## src/rtl/score_arbiter.sv

```systemverilog
// Round-robin arbiter that funnels N requesters onto one inc/dec/erase command path.
// Erase requests win over inc/dec, and every issued command is followed by GAP idle cycles.
module score_arbiter #(
    parameter int N   = 4,
    parameter int GAP = 1,
    parameter int IW  = $clog2(N)
) (
    input  logic           clk,
    input  logic           rst,
    input  logic [N-1:0]   req,
    input  logic [2*N-1:0] op,
    output logic [N-1:0]   ack,
    output logic           inc_o,
    output logic           dec_o,
    output logic           erase_o,
    output logic [IW-1:0]  grant_id,
    output logic           busy
);

    localparam logic [1:0] S_IDLE  = 2'd0;
    localparam logic [1:0] S_ISSUE = 2'd1;
    localparam logic [1:0] S_GAP   = 2'd2;

    localparam int            CW       = (GAP > 1) ? $clog2(GAP) : 1;
    localparam logic [IW:0]   N_W      = (IW+1)'(N);
    localparam logic [IW-1:0] LAST     = IW'(N - 1);
    localparam logic [CW-1:0] GAP_LOAD = CW'(GAP - 1);

    logic [1:0]    state_q, state_d;
    logic [IW-1:0] ptr_q, ptr_d;
    logic [CW-1:0] gap_cnt_q, gap_cnt_d;
    logic [IW-1:0] grant_id_q, grant_id_d;
    logic [N-1:0]  ack_q, ack_d;
    logic          inc_q, inc_d;
    logic          dec_q, dec_d;
    logic          erase_q, erase_d;
    logic          busy_q, busy_d;

    logic [N-1:0]  valid;
    logic [N-1:0]  is_erase;
    logic [N-1:0]  cand;
    logic          found;
    logic [IW-1:0] win;
    logic [IW:0]   sum;
    logic [1:0]    win_op;

    generate
        for (genvar gi = 0; gi < N; gi++) begin : g_req
            assign valid[gi]    = req[gi] & (op[2*gi +: 2] != 2'b00);
            assign is_erase[gi] = req[gi] & (op[2*gi +: 2] == 2'b11);
        end
    endgenerate

    // Any pending erase masks out every inc/dec requester for this round.
    assign cand = (|is_erase) ? is_erase : valid;

    always_comb begin
        found = 1'b0;
        win   = '0;
        sum   = '0;
        for (int k = 0; k < N; k++) begin
            sum = {1'b0, ptr_q} + (IW+1)'(k);
            if (sum >= N_W) begin
                sum = sum - N_W;
            end
            if (!found && cand[sum[IW-1:0]]) begin
                found = 1'b1;
                win   = sum[IW-1:0];
            end
        end
    end

    assign win_op = op[{win, 1'b0} +: 2];

    always_comb begin
        state_d    = state_q;
        ptr_d      = ptr_q;
        gap_cnt_d  = gap_cnt_q;
        grant_id_d = grant_id_q;
        ack_d      = '0;
        inc_d      = 1'b0;
        dec_d      = 1'b0;
        erase_d    = 1'b0;
        case (state_q)
            S_IDLE: begin
                // Command outputs are loaded here so they are visible during ISSUE.
                if (found) begin
                    state_d      = S_ISSUE;
                    grant_id_d   = win;
                    ack_d[win]   = 1'b1;
                    inc_d        = (win_op == 2'b01);
                    dec_d        = (win_op == 2'b10);
                    erase_d      = (win_op == 2'b11);
                end
            end
            S_ISSUE: begin
                ptr_d     = (grant_id_q == LAST) ? '0 : grant_id_q + IW'(1);
                gap_cnt_d = GAP_LOAD;
                state_d   = S_GAP;
            end
            S_GAP: begin
                if (gap_cnt_q == '0) begin
                    state_d = S_IDLE;
                end else begin
                    gap_cnt_d = gap_cnt_q - CW'(1);
                end
            end
            default: begin
                state_d = S_IDLE;
            end
        endcase
        busy_d = (state_d != S_IDLE);
    end

    always_ff @(posedge clk) begin
        if (rst) begin
            state_q    <= S_IDLE;
            ptr_q      <= '0;
            gap_cnt_q  <= '0;
            grant_id_q <= '0;
            ack_q      <= '0;
            inc_q      <= 1'b0;
            dec_q      <= 1'b0;
            erase_q    <= 1'b0;
            busy_q     <= 1'b0;
        end else begin
            state_q    <= state_d;
            ptr_q      <= ptr_d;
            gap_cnt_q  <= gap_cnt_d;
            grant_id_q <= grant_id_d;
            ack_q      <= ack_d;
            inc_q      <= inc_d;
            dec_q      <= dec_d;
            erase_q    <= erase_d;
            busy_q     <= busy_d;
        end
    end

    assign ack      = ack_q;
    assign inc_o    = inc_q;
    assign dec_o    = dec_q;
    assign erase_o  = erase_q;
    assign grant_id = grant_id_q;
    assign busy     = busy_q;

endmodule

```

## config.mk

```make
export PLATFORM = ihp-sg13g2
export DESIGN_NAME = score_arbiter
export DESIGN_NICKNAME = d
export VERILOG_FILES = /design/src/rtl/score_arbiter.sv
export SDC_FILE = /design/constraint.sdc
export NUM_CORES = 1
export LEC_CHECK = 0
export BUFFER_PORTS_ARGS = -buffer_cell sg13g2_buf_2
export CAP_MARGIN = 20
export CORE_AREA = 24 24 87 90
export CTS_BUF_LIST = sg13g2_buf_8
export DETAILED_ROUTE_END_ITERATION = 8
export DIE_AREA = 0 0 111 114
export PLACE_DENSITY_LB_ADDON = 0.08
export SYNTH_ARGS = -nofsm -noshare
export SYNTH_HDL_FRONTEND = slang
export SYNTH_SLANG_ARGS = --single-unit
```

## constraint.sdc

```tcl
create_clock -name clk -period 2.3 [get_ports clk]
set_input_delay 0.23 -clock clk [delete_from_list [all_inputs] [get_ports clk]]
set_output_delay 0.23 -clock clk [all_outputs]
set_load 0.005 [all_outputs]
```

==> run metrics, run 1 <==
min Tclk post-route=between 1.5 and 2 ns; largest net degree at the start of global routing=9; Area Overhead vs Synth=20.33%; via/cell ratio=between 5 and 6; fin worst setup slack=around 0.51 ns; Clock Skew=about 0.0031 ns; number of global-route vias before repair=about 850; Worst Setup Path Type=input port to flop; Worst Max-Slew Pin Slew=between 0.3 and 0.4 ns; Tapcell Cnt=0; CP Max Fanout=8; Max Fclk=between 500 and 600 MHz; Detailed Place HPWL=roughly 2500 um; required time worst endpoint=2.30 ns; # resized after CTS=0; area of the multi-input gates=between 800 and 900 um^2; max-fanout violation count=0; clock tree buffer depth=2; Post-Syn Area=roughly 1700 um^2; Die Span Y=around 110 um; number of CTS-inserted buffers=3; first-pass GRT wire length=4896 um; Critical Path AT=between 1.5 and 2 ns; fin crit share=about 78%; initial DRC count=42; Net count, final=between 150 and 200; Die Width=between 100 and 150 um; #FFs+latches synth=14; hold_sp=rst; setup bufs post-CTS=0; Hold WC Path Type=input port to flop; Clock Tree Root=buf_8; most frequent cells after synthesis=nor2_1 (15), dfrbpq_1 (14), a21oi_1 (8), o21ai_1 (8); status=complete, no violations; CTS clock-pin slew for the worst setup and hold paths=~0.03 ns; Core Region=3803 um^2; dominant synthesized flop cell=dfrbpq_1; count leader, synth=nor2_1; fin. max-slew vios=0; # diodes=0; port bufs=23; TritonCTS clock tree=done; Synthesis Warnings=1; Pwr Total=between 0.0006 and 0.0007 W; Synth area leader=dfrbpq_1; Filler cells=approximately 230; R2R Path Start=ptr_q[0]; largest cells by area after synthesis=dfrbpq_1 (42%), nor2_1 (6.6%), mux2_2 (4.8%); CTS Hold Bufs=0; Final Setup Violations=0; # H-tree levels=1; top-area cell type share of the netlist area=between 40% and 50%; CTS sink count=14; Final Hold Vio Count=0; Initial Util=a little over two fifths; post-synthesis cell count=110; RSZ-0062 raised after global routing=no; GR Util All Layers=approximately 3.5%; routed wire length=around 3000 um; sequential-to-total area share from yosys stat=41.54%; global route overflow=0; worst skew pair latency=between 0.1 and 0.15 ns; antenna viol nets, final=0; DR pass1 iterations=4; Startpoint Class=input port; routability cong.=0.4865; P_leak=between 100 and 150 nW; syn_area_per_cell=between 15 and 20 um^2; DRC=0; Max-Cap Viols=0; WL/cell=just over 20 um; Cell Rows=16; share of cells above drive strength 1=between 20 and 25%; Synth cell types=26; VDD IR-drop max=around 1.8 mV; pre-CTS WS=between 0.4 and 0.5 ns; FF/Latch Area=685.8 um^2; I/O pin count=24; setup_tns=0 ns; Total Die Area=between 10,000 and 15,000 um^2; CP Launch Point=op[1]; power density cells=around 320 nW/um^2; vias=804; initial antenna violation count=0; CP endpoint kind=flop; relative slew slack=between 80 and 90%
placed cells by master (no fill, tap or decap), types with 2 or more instances in the layout:
master and count:
nor2b_1 6, nor2_1 15, dfrbpq_1 14, and2_1 5
inv_1 4, nor4_1 3, nor3_1 7, a221oi_1 2
nand2_1 7, buf_8 3, a22oi_1 3, a21oi_1 8
mux2_2 4, buf_1 2, buf_2 23, nand2b_1 5
tiehi 14, and3_1 4, a21o_1 3, o21ai_1 8
logic make-up (layout without fill, tap and decap cells):
logic type	count (synthesis)	in the layout	share of synthesized area (%)
and+or+nand+nor	57	57	31.87
muxes	5	5	5.934
xor gates and xnor gates	1	1	0.8792
buffers and inverters	8	32	4.506
AOI/OAI and AO/OA	24	24	14.83
DFF	14	14	41.54
other	1	14	0.4396
through the flow:
step           hold WS, ns  cells  instance area (um^2)  util, %
5_1_grt             0.2808    147                  1987    52.24
4_1_cts             0.2699    147                  1987    52.24
3_3_place_gp        0.3024    144                  1916    50.38
3_5_place_dp        0.3026    144                  1916    50.38
6_report            0.2753    147                  1987    52.24
2_1_floorplan       0.2697    123                  1745        -
per-layer routing:
| metal | vias to the layer above | GRT usage (%) | wire length [um] |
|---|---|---|---|
| Metal1 | 457 | - | - |
| Metal2 | 331 | 8.947 | 1741 |
| Metal3 | 16 | 5.342 | 1154 |
| Metal4 | 0 | 0 | 60 |
| Metal5 | - | 0 | 0 |
where the power goes:
| group | total, W | switching, W | internal, W |
|---|---|---|---|
| clock network | 0.000146 | 0.0000495 | 0.0000961 |
| registers | 0.000369 | 0.00000790 | 0.000361 |
| logic | 0.000116 | 0.0000585 | 0.0000574 |
final timing paths:
kind	end	cells after the start	slack, ns
worst max-delay path	inc_o	11	0.51
worst min-delay path	grant_id[1]	2	0.28
worst max register to register	inc_o	7	1.06
worst min register to register	busy	1	0.31
state kept, by name, indices dropped and copies added (netlist names):
| signal | flops |
|---|---|
| state_q | 2 |
| erase_o | 1 |
| inc_o | 1 |
| ptr_q | 2 |
| busy | 1 |
| grant_id | 2 |
| ack | 4 |
| dec_o | 1 |
area by class of cell:
class / instances / share of cell area, %
clock buffer: 3 / 3.562
sequential: 14 / 34.52
tie: 14 / 5.114
inverter: 4 / 1.096
timing repair buffer: 25 / 11.23
multi-input combinational: 87 / 44.47
worst max-delay path: stages:
cell and delay [ns]:
buf_2 0.08, and3_1 0.16, buf_1 0.15, nor4_1 0.08, o21ai_1 0.20, a22oi_1 0.13
a22oi_1 0.30, buf_1 0.17, mux2_1 0.17, or2_1 0.10, o21ai_1 0.03
Power figures use the tool's default switching activity.
==> inputs of run 2 (changes only) <==
- clock period: 2.3 -> 1.7 ns (I/O delays scaled with it)
==> run metrics, run 2 (synthesis results as in run 1) <==
routed wire length=3008 um (+1.8%); CP Launch Point=op[1]; r2r setup slk=0.62 ns (-0.44 ns); fin. max-slew vios=0 (unchanged); DRC=0 (unchanged); Critical Path AT=1.54 ns (-0.24 ns); Startpoint Class=input port; Worst Setup Path Type=input port to flop; Filler cells=237 (+4.4%); setup_tns=0 ns (unchanged); Die Span Y=114 um (unchanged); DR top layer=Metal4; I/O pin count=24 (unchanged); WL/cell=20.05 um (-0.28%); global route overflow=0 (unchanged); Final Hold Vio Count=0 (unchanged); relative slew slack=89.66% (+3.5 points); P_leak=118.0 nW (-2.7%); CTS sink count=14 (unchanged); Worst Max-Slew Pin Slew=0.2594 ns (-0.08668 ns); Max Fclk=approximately 650 MHz; number of global-route vias before repair=856 (+0.94%); WL Metal3=1172 um (+1.6%); Total Die Area=12,650 um^2 (unchanged); Final Core Density=52.81% (+0.57 points); Area Overhead vs Synth=21.65%; initial DRC count=53 (+26%); initial antenna violation count=0 (unchanged); share of cells above drive strength 1=21.33% (-0.44 points); Largest register FFs=4 (unchanged); fin crit share=91.07%; WL Metal4=35 um (-42%); RSZ-0062 raised after global routing=no; CTS clock-pin slew for the worst setup and hold paths=0.03 ns (about the same); vias=828 (+3.0%); GR Util All Layers=3.533% (+0.082 points); Core Region=3803 um^2 (unchanged); Clock Tree Root=buf_8; via/cell ratio=5.520 (+0.93%); Net count, final=166 (+1.8%); first-pass GRT wire length=4982 um (+1.8%); # resized after CTS=0 (unchanged); placed cell count=146 (+1.4%); min Tclk post-route=1.548 ns; # diodes=0 (unchanged); number of CTS-inserted buffers=3 (unchanged); port bufs=23 (unchanged); VDD IR-drop max=2.059 mV (+12%); Max-Cap Viols=0 (unchanged); Cell Rows=16 (unchanged); R2R Path Start=ptr_q[1]; power density cells=426.3 nW/um^2 (+34%); area of the multi-input gates=883.6 um^2 (unchanged); Finished Layout Cells=150 (+2.0%); largest net degree at the start of global routing=9 (unchanged); worst skew pair latency=0.12 ns (about the same); Metal2 WL=1800 um (+3.4%); Final Setup Violations=0 (unchanged); most frequent cells in the layout=buf_2 (23), nor2_1 (15), dfrbpq_1 (14), tiehi (14); antenna viol nets, final=0 (unchanged); Die Width=111 um (unchanged); CP endpoint kind=flop; DR pass1 iterations=4 (unchanged); clock tree buffer depth=2 (unchanged); Clock Skew=0.001126 ns (-0.001930 ns); Hold WC Path Type=input port to flop; commonest non-fill, non-tap cell in the layout=buf_2; required time worst endpoint=1.69 ns (-0.61 ns); Initial Util=43.42% (unchanged); Critical Path Sink=erase_o; max-fanout violation count=0 (unchanged); CTS Hold Bufs=0 (unchanged); setup bufs post-CTS=0 (unchanged); CP Max Fanout=8 (unchanged); Detailed Place HPWL=2589 um (+4.1%); routability cong.=0.4859 (-0.12%); worst r2r dst=dec_o; worst-case reg-to-reg path depth=7 (unchanged); status=complete, no violations; TritonCTS clock tree=done; Tapcell Cnt=0 (unchanged); # H-tree levels=1 (unchanged); FF/Latch Area=685.8 um^2 (unchanged)
[run 2: cell count changes in the layout (fill, tap and decap cells not counted), sizes merged]
cell  before  now
buf       28   31
[run 2: layer usage]
layer / up-vias / global-route usage, %
Metal1: 465 / -
Metal2: 351 / 9.757
Metal3: 12 / 5.030
Metal4: 0 / 0
Metal5: - / 0
[run 2: metrics by stage]
stage	total power, W	worst slack [ns]	instance area, um^2	hold WS (ns)
6_report	0.0008562	0.1518	2009	0.2149
5_1_grt	0.0009008	0.03551	2009	0.2219
4_1_cts	0.0008626	0.09876	2001	0.2128
3_5_place_dp	0.0006647	-0.03366	1931	0.3002
3_3_place_gp	0.0006634	0.01480	1931	0.2957
2_1_floorplan	0.0006128	0.3563	1745	0.2227
[run 2: final cells by class]
type | instances | area share (%)
timing repair buffer | 28 | 12.20
clock buffer | 3 | 3.523
inverter | 4 | 1.084
sequential | 14 | 34.15
multi-input combinational | 87 | 43.99
tie | 14 | 5.059
[run 2: worst min-delay path by stage]
stage / depth (start not counted) / endpoint / startpoint / slack, ns
finish: 2 / grant_id[1] / rst / 0.21
CTS: 2 / grant_id[1] / rst / 0.21
global placement: 1 / busy / state_q[1] / 0.30
global route: 2 / grant_id[1] / rst / 0.22
detailed placement: 1 / busy / state_q[1] / 0.30
floorplan: 1 / grant_id[1] / rst / 0.22
[run 2: worst max-delay path, cell delays in order]
cell and delay (ns):
buf_2 0.07, and3_1 0.22, buf_1 0.12, o21ai_1 0.07, a22oi_1 0.15, a221oi_1 0.14, a22oi_1 0.15, buf_1 0.17
mux2_2 0.20, o21ai_1 0.08
[run 2: report_power, final]
group          total, W  internal (W)  switching [W]
clock          0.000195      0.000130      0.0000650
sequential     0.000500      0.000489      0.0000109
combinational  0.000161     0.0000803      0.0000808
==> inputs of run 3 (changes only) <==
- clock period: 1.7 -> 1.3 ns (I/O delays scaled with it)
==> run metrics, run 3 (synthesis results as in run 1) <==
first-pass GRT wire length=5587 um (+12%); Critical Path AT=1.33 ns (-0.21 ns); CP Launch Point=op[1]; required time worst endpoint=1.30 ns (-0.39 ns); Worst Max-Slew Pin Slew=0.2519 ns (-0.007498 ns); Clock Skew=0.001100 ns (-0.00002645 ns); # H-tree levels=1 (unchanged); Total Die Area=12,650 um^2 (unchanged); Final Hold Vio Count=0 (unchanged); status=finished with violations; VDD IR-drop max=2.681 mV (+30%); power density cells=497.1 nW/um^2 (+17%); DR pass1 iterations=4 (unchanged); failing checks=negative setup slack; relative slew slack=89.96% (+0.30 points); P_leak=98.07 nW (-17%); Hold WC Path Type=input port to flop; routed wire length=3559 um (+18%); max-fanout violation count=0 (unchanged); CP Max Fanout=8 (unchanged); I/O pin count=24 (unchanged); global route overflow=0 (unchanged); via/cell ratio=4.984 (-9.7%); antenna viol nets, final=0 (unchanged); min Tclk post-route=about 1.3 ns; Net count, final=201 (+21%); fin. max-slew vios=0 (unchanged); port bufs=23 (unchanged); Filler cells=228 (-3.8%); share of cells above drive strength 1=25.41% (+4.1 points); WHS Path Cells=2 (unchanged); Cell Rows=16 (unchanged); number of CTS-inserted buffers=3 (unchanged); routability cong.=0.4908 (+1.0%); DRC=0 (unchanged); Clock Tree Root=buf_8; Detailed Place HPWL=2880 um (+11%); Final Setup Violations=3 (+3); GR Util All Layers=4.002% (+0.47 points); WL/cell=19.24 um (-4.1%); # diodes=0 (unchanged); R2R Path Start=ptr_q[1]; worst skew pair latency=0.13 ns (about the same); Area Overhead vs Synth=44.84%; largest net degree at the start of global routing=9 (unchanged); Tapcell Cnt=0 (unchanged); Core Region=3803 um^2 (unchanged); Final Core Density=62.88% (+10 points); initial DRC count=63 (+19%); TritonCTS clock tree=done; commonest non-fill, non-tap cell in the layout=buf_1; clock tree buffer depth=2 (unchanged); vias=922 (+11%); fin crit share=102.3%; Die Span Y=114 um (unchanged); Worst Setup Path Type=input port to flop; most frequent cells in the layout=buf_1 (36), buf_2 (24), nor2_1 (14), dfrbpq_1 (14), tiehi (14); CTS sink count=14 (unchanged); fin worst setup slack=-0.02982 ns (-0.1817 ns); Startpoint Class=input port; Initial Util=43.42% (unchanged); number of global-route vias before repair=921 (+7.6%); CTS Hold Bufs=0 (unchanged); Die Width=111 um (unchanged); initial antenna violation count=0 (unchanged); CP endpoint kind=flop; Largest register FFs=4 (unchanged); Max-Cap Viols=0 (unchanged); hold_sp=rst; Pwr Total=0.001189 W (+39%); RSZ-0062 raised after global routing=yes; worst-case reg-to-reg path depth=7 (unchanged); CTS clock-pin slew for the worst setup and hold paths=0.03 ns (about the same); Max Fclk=~750 MHz
## run 3: changes by cell type in the layout (fill, tap and decap cells not counted), moves of 3 or more
cell,change
and3_1,-4
and3_2,+4
buf_1,+31
nor4_1,-3
nor4_2,+3
## run 3: layout make-up
| type | instances | area [um^2] | share of cell area [%] |
|---|---|---|---|
| flip-flops and latches | 14 | 685.8 | 28.68 |
| inverters | 4 | 21.77 | 0.9105 |
| repair buffers | 63 | 571.5 | 23.90 |
| clock buffers | 3 | 70.76 | 2.959 |
| tie cells | 14 | 101.6 | 4.249 |
| multi-input cells | 87 | 939.9 | 39.30 |
## run 3: power by group
group | internal [W] | switching (W)
sequential | 0.000640 | 0.0000141
clock | 0.000170 | 0.0000910
combinational | 0.000150 | 0.000124
total | 0.000959 | 0.000229
## run 3: path summary, 6_finish.rpt
kind | to | slack, ns
setup / recovery | inc_o | -0.03
setup reg to reg | inc_o | 0.26
hold reg to reg | busy | 0.31
hold / removal | grant_id[0] | 0.18
## run 3: metrics by stage
step / hold WS, ns / TNS (ns) / worst slack, ns / std cells / instance area (um^2)
after CTS: 0.1752 / -0.0008675 / -0.0008675 / 184 / 2292
after global routing: 0.1849 / -0.6090 / -0.1278 / 185 / 2391
after detailed placement: 0.2952 / -1.194 / -0.2033 / 180 / 2206
after global placement: 0.2878 / -1.039 / -0.1631 / 180 / 2206
after floorplan: 0.1827 / 0 / 0.005927 / 123 / 1756
final: 0.1816 / -0.05417 / -0.02982 / 185 / 2391
## run 3: timing repair
item	in CTS	in global routing
setup buffers	1	3
gates resized for setup	3	12
pin swaps	5	11
endpoints found under the setup margin	3	8
hold endpoints to repair	0	0
## run 3: worst max-delay path, cell delays in order
cell      delay, ns
buf_16         0.05
and3_2         0.22
o21ai_1        0.09
a22oi_1        0.16
a221oi_1       0.14
a22oi_1        0.14
buf_8          0.12
mux2_1         0.15
or2_1          0.10
o21ai_1        0.03
## run 3: layer usage
layer	routed length [um]	vias up	global-route usage, %
Metal5	0	-	0
Metal4	35	0	0
Metal3	1337	9	5.712
Metal2	2186	382	11.03
Metal1	-	531	-
